[src/rtl/prog_seq_pkg.sv]
// Shared definitions for the program-store / run controller:
// state and command encodings, the JMP opcode and default widths.
package prog_seq_pkg;

   localparam int ADDR_W_DEF = 4;
   localparam int DATA_W_DEF = 8;
   localparam int CYC_W_DEF  = 8;

   localparam logic [3:0] OP_JMP = 4'b1111;

   typedef enum logic [1:0] {
      ST_IDLE = 2'b00,
      ST_RUN  = 2'b01,
      ST_STEP = 2'b10,
      ST_HALT = 2'b11
   } state_t;

   typedef enum logic [1:0] {
      CMD_CLEAR = 2'b00,
      CMD_RUN   = 2'b01,
      CMD_STEP  = 2'b10,
      CMD_STOP  = 2'b11
   } cmd_t;

endpackage

[src/rtl/prog_seq_ctrl_prog_store.sv]
// Program store: 2**ADDR_W x DATA_W flop array, cleared by reset,
// synchronous write, asynchronous read.
module prog_store #(
   parameter int ADDR_W = 4,
   parameter int DATA_W = 8
) (
   input  logic              clk,
   input  logic              n_reset,
   input  logic              we,
   input  logic [ADDR_W-1:0] waddr,
   input  logic [DATA_W-1:0] wdata,
   input  logic [ADDR_W-1:0] raddr,
   output logic [DATA_W-1:0] rdata
);

   localparam int DEPTH = 2 ** ADDR_W;

   logic [DATA_W-1:0] mem [DEPTH];

   // Clear every word on reset; otherwise capture accepted writes.
   always_ff @(posedge clk or negedge n_reset) begin
      if (!n_reset) begin
         for (int i = 0; i < DEPTH; i++) begin
            mem[i] <= '0;
         end
      end else if (we) begin
         mem[waddr] <= wdata;
      end
   end

   assign rdata = mem[raddr];

endmodule

[src/rtl/prog_seq_ctrl.sv]
// Program-store and run controller for the 4-bit accumulator CPU.
// Serves instructions, gates CPU progress via cpu_en (run/step/stop),
// auto-halts on a self-jump and counts executed instructions.
// Optional breakpoint support is compiled in with PROG_SEQ_BREAKPOINT_EN.
module prog_seq_ctrl
   import prog_seq_pkg::*;
#(
   parameter int ADDR_W = ADDR_W_DEF,
   parameter int DATA_W = DATA_W_DEF,
   parameter int CYC_W  = CYC_W_DEF
) (
   input  logic              clk,
   input  logic              n_reset,
   input  logic              cmd_valid,
   input  logic [1:0]        cmd,
   input  logic              wr_valid,
   output logic              wr_ready,
   input  logic [ADDR_W-1:0] wr_addr,
   input  logic [DATA_W-1:0] wr_data,
   input  logic [ADDR_W-1:0] cpu_addr,
   output logic [DATA_W-1:0] cpu_instr,
   output logic              cpu_en,
   output logic [1:0]        state,
   output logic              halted,
   output logic [CYC_W-1:0]  cyc_cnt
`ifdef PROG_SEQ_BREAKPOINT_EN
   ,
   input  logic              bp_en,
   input  logic [ADDR_W-1:0] bp_addr
`endif
);

   state_t state_q;
   state_t state_d;
   logic   self_jmp;
   logic   stop_cmd;
   logic   run_cmd;
   logic   step_cmd;
   logic   clear_cmd;
   logic   cnt_clr;
   logic   run_entry;
   logic   bp_hit;

   // Saturating increment for the executed-instruction counter.
   function automatic logic [CYC_W-1:0] sat_inc(input logic [CYC_W-1:0] v);
      return (&v) ? v : v + 1'b1;
   endfunction

   prog_store #(
      .ADDR_W (ADDR_W),
      .DATA_W (DATA_W)
   ) u_store (
      .clk     (clk),
      .n_reset (n_reset),
      .we      (wr_valid && wr_ready),
      .waddr   (wr_addr),
      .wdata   (wr_data),
      .raddr   (cpu_addr),
      .rdata   (cpu_instr)
   );

   assign run_cmd   = cmd_valid && (cmd == CMD_RUN);
   assign step_cmd  = cmd_valid && (cmd == CMD_STEP);
   assign stop_cmd  = cmd_valid && (cmd == CMD_STOP);
   assign clear_cmd = cmd_valid && (cmd == CMD_CLEAR);

   // A JMP to its own address would spin forever; treat it as program end.
   assign self_jmp = (cpu_instr == {OP_JMP, cpu_addr});

   assign wr_ready = (state_q == ST_IDLE) || (state_q == ST_HALT);
   assign halted   = (state_q == ST_HALT);
   assign state    = state_q;

`ifdef PROG_SEQ_BREAKPOINT_EN
   logic bp_skip;

   // bp_skip lets a resume from HALT execute the instruction sitting on the breakpoint.
   always_ff @(posedge clk or negedge n_reset) begin
      if (!n_reset) begin
         bp_skip <= 1'b0;
      end else if (run_entry) begin
         bp_skip <= 1'b1;
      end else if (cpu_en) begin
         bp_skip <= 1'b0;
      end
   end

   assign bp_hit = bp_en && (cpu_addr == bp_addr) && !bp_skip;
`else
   assign bp_hit = 1'b0;
`endif

   // Next-state decode and combinational CPU enable.
   always_comb begin
      state_d   = state_q;
      cpu_en    = 1'b0;
      cnt_clr   = 1'b0;
      run_entry = 1'b0;
      case (state_q)
         ST_IDLE: begin
            if (run_cmd) begin
               state_d = ST_RUN;
            end else if (step_cmd) begin
               state_d = ST_STEP;
            end
         end
         ST_HALT: begin
            if (run_cmd) begin
               state_d   = ST_RUN;
               run_entry = 1'b1;
            end else if (step_cmd) begin
               state_d = ST_STEP;
            end else if (clear_cmd) begin
               state_d = ST_IDLE;
               cnt_clr = 1'b1;
            end
         end
         ST_RUN: begin
            if (stop_cmd || self_jmp || bp_hit) begin
               state_d = ST_HALT;
            end else begin
               cpu_en = 1'b1;
            end
         end
         ST_STEP: begin
            cpu_en  = 1'b1;
            state_d = ST_HALT;
         end
         default: state_d = ST_IDLE;
      endcase
   end

   // State register.
   always_ff @(posedge clk or negedge n_reset) begin
      if (!n_reset) begin
         state_q <= ST_IDLE;
      end else begin
         state_q <= state_d;
      end
   end

   // Executed-instruction counter: cleared by CLEAR from HALT, saturates at all-ones.
   always_ff @(posedge clk or negedge n_reset) begin
      if (!n_reset) begin
         cyc_cnt <= '0;
      end else if (cnt_clr) begin
         cyc_cnt <= '0;
      end else if (cpu_en) begin
         cyc_cnt <= sat_inc(cyc_cnt);
      end
   end

endmodule

[config.mk]
export PLATFORM = ihp-sg13g2
export DESIGN_NAME = prog_seq_ctrl
export DESIGN_NICKNAME = d
export VERILOG_FILES = /design/src/rtl/prog_seq_pkg.sv /design/src/rtl/prog_seq_ctrl_prog_store.sv /design/src/rtl/prog_seq_ctrl.sv
export SDC_FILE = /design/constraint.sdc
export NUM_CORES = 1
export LEC_CHECK = 0
export ABC_AREA = 1
export BUFFER_PORTS_ARGS = -buffer_cell sg13g2_buf_2
export CORE_ASPECT_RATIO = 0.9
export CORE_UTILIZATION = 60
export DETAILED_ROUTE_END_ITERATION = 7
export PLACE_DENSITY = 0.81
export SLEW_MARGIN = 20
export SYNTH_ARGS = -nofsm -noshare
export SYNTH_HDL_FRONTEND = slang
export SYNTH_SLANG_ARGS = --single-unit
[constraint.sdc]
create_clock -name clk -period 2.35 [get_ports clk]
set_input_delay 0.235 -clock clk [delete_from_list [all_inputs] [get_ports clk]]
set_output_delay 0.235 -clock clk [all_outputs]
set_load 0.005 [all_outputs]
**Word level (Yosys, flattened, before mapping)**

Index checks and enable logic that the tools add are counted.

- Bits in registers: 138
- Bits of input ports: 22
- Output and inout bits: 21

- Add/subtract/negate cells: 1
- Order comparisons: 3
- Eq/ne operators: 11
- Muxes and demuxes: 22
- Bitwise logic cells: 2
- Reductions and logical operators: 14

Operators with widths:

| cell | count |
|---|---|
| 128-bit bitwise mux | 1 |
| 8-bit two-way mux | 6 |
| 8-bit binary-select mux with 4-bit select | 1 |
| 8-bit demux with 4-bit select | 1 |
| 2-bit two-way mux | 6 |
| 5-bit greater-or-equal comparator (second input constant) | 2 |
| 4-bit NOT with 5-bit output | 2 |
| 8-bit by 1-bit adder with 8-bit output (second input constant) | 1 |
| 2-bit equality test (second input constant) | 4 |
| 8-bit equality test | 1 |
| 2-bit case mux with 4 select lines | 1 |
| 8-bit AND reduction | 1 |
| 1-bit logical AND | 6 |
| 5-bit by 1-bit < comparator with 1-bit output (second input constant) | 1 |
| 1-bit two-way mux | 5 |
| 2-bit by 1-bit equality test with 1-bit output (second input constant) | 2 |
| 2-bit logical NOT | 2 |
| 2-bit != test (second input constant) | 2 |
| 4-bit by 1-bit != test with 1-bit output (second input constant) | 1 |
| 3-bit != test (second input constant) | 1 |
| 3-bit AND reduction | 1 |
| 1-bit logical OR | 2 |
| 1-bit case mux with 2 select lines | 1 |
| 2-bit AND reduction | 1 |
| 2-bit nonzero test | 1 |

**Depth between registers and ports, before layout**

- Depth after elaboration: 10
- Mapped depth: 19

**Hierarchy**

From an unflattened synthesis, not the netlist that was laid out.

- Cell total of the unflattened synthesis: 857
- Area, all modules: 12,905.8 sq um

By module, submodules not included:

| module | instances | cells each | area each (sq um) |
|---|---|---|---|
| prog_store | 1 | 766 | 11,704.7 |
| prog_seq_ctrl | 1 | 91 | 1,201.1 |

**Least setup slack after synthesis**

Ideal clock, no wire load.

- Path type: in2reg
- Start point: input cpu_addr[2]
- End point: register cyc_cnt[3]
- Data arrival time: 1,271 ps
- Required time: 2,231 ps
- Path slack: 960 ps
- Stages on the path: 16
- Path through: buf_16 -> buf_16 -> buf_8 -> o21ai_1 -> nand3_1 -> nand3_1 -> nand2_1 -> nor2_2 -> nor2b_2 -> nand2_2 -> nand2_2 -> nand2_2 -> buf_8 -> nand2_2 -> nand2_2 -> nor2_2

- Cells in the longest elaborated chain, start to end: 10

RTL lines:

| item | RTL line | RTL |
|---|---|---|
| from (decl) | prog_seq_ctrl.sv:20 | `input logic [ADDR_W-1:0] cpu_addr,` |
| 4-bit NOT with 5-bit output (implied by the code) | prog_seq_ctrl_prog_store.sv:31 | `assign rdata = mem[raddr];` |
| 8-bit binary-select mux with 4-bit select | prog_seq_ctrl_prog_store.sv:31 |  |
| 8-bit two-way mux (implied by the code) (2 in a row) | prog_seq_ctrl_prog_store.sv:31 |  |
| 8-bit equality test * | prog_seq_ctrl.sv:68 | `assign self_jmp = (cpu_instr == {OP_JMP, cpu_addr});` |
| 1-bit logical OR * | prog_seq_ctrl.sv:119 | `if (stop_cmd \|\| self_jmp \|\| bp_hit) begin` |
| 1-bit two-way mux * | prog_seq_ctrl.sv:119 |  |
| 1-bit case mux with 2 select lines * | prog_seq_ctrl.sv:99 | `case (state_q)` |
| net cpu_en | prog_seq_ctrl.sv:22 | `output logic cpu_en,` |
| 2-bit nonzero test (no line) * | n/a |  |
| 2-bit AND reduction (no line) * | n/a |  |
| to (signal assigned) | prog_seq_ctrl.sv:149 | `cyc_cnt <= sat_inc(cyc_cnt);` |
| to (decl) | prog_seq_ctrl.sv:25 | `output logic [CYC_W-1:0] cyc_cnt` |

The timed path passes the listed nets; every way through them passes the cells marked *. The select of a mux whose other input is x is not followed.
A chain may end at the register's enable or synchronous reset.

**Final worst setup path**

- Start point: input cpu_addr[2]
- End point: output cpu_en

- Cells in the longest elaborated chain, start to end: 8

RTL lines:

| item | RTL line |
|---|---|
| 4-bit NOT with 5-bit output (implied by the code) | prog_seq_ctrl_prog_store.sv:31 |
| 8-bit binary-select mux with 4-bit select | prog_seq_ctrl_prog_store.sv:31 |
| 8-bit two-way mux (implied by the code) (2 in a row) | prog_seq_ctrl_prog_store.sv:31 |
| 8-bit equality test * | prog_seq_ctrl.sv:68 |
| 1-bit logical OR * | prog_seq_ctrl.sv:119 |
| 1-bit two-way mux * | prog_seq_ctrl.sv:119 |
| 1-bit case mux with 2 select lines * | prog_seq_ctrl.sv:99 |
| to (decl) | prog_seq_ctrl.sv:22 |

Every way passes the cells marked *; elsewhere a longest branch is shown, timed or not. The select of a mux whose other input is x is not followed.

==> flow_summary.ini <==
[job]
cap_violations = 0

[layout]
area_growth_syn_to_layout_pct = 14.26
fin_util = 0.6955
fin_cells = 1022
nets = 1036
drive_gt1_frac = 0.1624
diodes = 0

[yosys]
synth_seq_area_share = 0.5075
syn_inst = 862
synth_commonest_cells = nand2_1, dfrbpq_1, o21ai_1
synth.largest_area_cell = dfrbpq_1
synth.distinct_cells = 31
synth.area.top_cells = dfrbpq_1, nand2_1, o21ai_1
synth_flop_cell = dfrbpq_1
yosysMostFrequentCell = nand2_1
synth_seq_cells = 138
synth_nets = 884
synth_warnings = 1
synth_area_um2 = 13320
netlist.area_leader.share = 0.5075
syn_area_per_cell_um2 = 15.45

[setup_path]
crit_fanout = 7
endpoint_kind = primary output
critical_path_class = input pin to primary output
path_delay_family = simple AND/OR/NAND/NOR gates
critical_path_buf_inv_count = 4
slowest_stage = buf_1
crit_chain = buf_2, buf_1, buf_1, a21oi_2, o21ai_1, nand3_1, nand3_1, nand2_1, nor2_2, nor2b_2, nand2_2, nand2_2, nand2_2, buf_2
start_kind = input pin
critical_path_required_ns = 2.12
cp_common_cell = nand2_2
arrival_ns = 1.78
crit_path_max_incr_delay_ns = 0.21

[clock_network]
post_cts_resized = 0
clock_sinks = 138
cts-hold-fix-buffers = 0
h-tree-depth = 5
clk_pin_slew_ns = 0.02
cts_setup_buffers = 0
root_buffer = buf_8
cts_buffer_depth = 3
cts_tree = done
cts_buffers = 49
clkLatencyLatePin_ns = 0.36

[die]
core_um2 = 21890
dieWidth_um = 192.1
start_util = 0.6087
die_h_um = 176.4
taps = 0
io_pins = 43
rows = 37
die_area_um2 = 33870

[timing]
drv_fanout = 1
setup_viol = 0
slew_violations = 0
rsz0062_at_grt = no
fin_crit_ns = 2.018
hold_viol = 0
fin_crit_sh = 0.8585
clock_skew_ns = 0.004805
holdWs_ns = 0.08717
fmax_ghz = 0.4957
relSlewSlack = 0.8865
final.setup.tns_ns = 0
worst_pin_slew_ns = 0.2847

[power_and_ir_drop]
powerDensity_nw_per_um2 = 582.5
switching_share = 0.2137
ir_drop_mv = 13.85
switchingPower_w = 0.001895
p_leak_nw = 528.0
p_int_w = 0.006971
power_frac_seq = 0.526
clock_power_share = 0.326
combPwrFrac = 0.148

[hold_path]
min_path_type = input pin to register

[placement]
dp_hpwl_mm = 19.24
place_congestion = 0.4871
placed_cells = 963
io_buffers = 42

[routing]
dr_wl_metal3_mm = 11.77
ant_nets = 0
wl_metal4_mm = 1.182
vias_per_cell = 6.204
drt_first_iter_violations = 444
dr.pass1.iters = 4
routedWlPerCell_um = 25.41
wirelength_mm = 25.97
drc = 0
drt-metal2-wl_mm = 12.99
vias = 6340

[global_routing]
grt_max_degree = 17
grt_pass1_wl_mm = 41.38
grt_overflow = 0
grt_antenna_before_repair = 0
grt_pass1_vias = 6326
grt_usage = 0.1047

[status]
violations = max-fanout violations
status = finished, violations left
-- tightest hold or removal path, stage by stage --
cell     delay (ns)
buf_2          0.06
inv_1          0.05
o21ai_1        0.07
-- metal layers --
layer	part of all wire	vias up	track usage
Metal2	0.50	2920	0.2573
Metal1	-	3219	-
Metal5	0.00085	-	0
Metal4	0.046	2	0.001183
Metal3	0.45	199	0.1692
-- metrics by stage --
stage / worst slack [ns] / total power, W / instance area [µm²]
4_1_cts: 0.3386 / 0.008858 / 15220
3_3_place_gp: 0.3518 / 0.005907 / 13660
6_report: 0.3325 / 0.008866 / 15220
5_1_grt: 0.1823 / 0.009207 / 15220
2_1_floorplan: 0.9597 / 0.005561 / 13320
3_5_place_dp: 0.3103 / 0.005965 / 13660
-- final timing paths --
| kind | startpoint | endpoint | slack (ns) | depth (start not counted) |
|---|---|---|---|---|
| max | cpu_addr[2] | cpu_en | 0.33 | 14 |
| max in group asynchronous | n_reset | u_store.mem[127] | 1.49 | 4 |
| max reg2reg | state[1] | u_store.mem[117] | 0.76 | 8 |
| min in group asynchronous | n_reset | u_store.mem[96] | 0.30 | 2 |
| min | wr_data[3] | u_store.mem[75] | 0.09 | 3 |
| min reg2reg | u_store.mem[68] | u_store.mem[68] | 0.29 | 2 |
-- layout make-up --
cell class | count | area [µm²]
Fill cell | 1010 | 6664
Inverter | 62 | 390.1
Clock buffer | 49 | 1504
Multi-Input combinational cell | 612 | 5318
Clock inverter | 10 | 54.43
Sequential cell | 138 | 6760
Timing Repair Buffer | 151 | 1194
-- state kept, by name (all words and copies together) (netlist names) --
signal / cells
state: 2
u_store.mem: 128
cyc_cnt: 8
-- layout by cell type (no fill, tap or decap), drive strengths merged --
master,n
nand2,258
buf,200
dfrbpq,138
o21ai,132
nand3,87
inv,72
nand2b,40
nor2,39
a21oi,20
nand3b,13
nor2b,11
nand4,4
nor3,4
nor4,1
xnor2,1
a21o,1
a22oi,1
-- power by group through the flow --
stage	clock network [W]	logic, W	registers, W
finish	0.00289	0.00131	0.00466
global route	0.00300	0.00148	0.00473
CTS	0.00289	0.00130	0.00466
detailed placement	0	0.00129	0.00468
global placement	0	0.00124	0.00467
floorplan	0	0.000981	0.00458
-- cell families (layout without fill, tap and decap cells) --
group / after synthesis / count (layout) / synth area share
simple gates: 457 / 457 / 0.2912
compound gates: 154 / 154 / 0.1069
flops: 138 / 138 / 0.5075
buf+inv: 112 / 272 / 0.09330
xor+xnor: 1 / 1 / 0.001090
No activity file was read; power rests on OpenSTA's default activity.
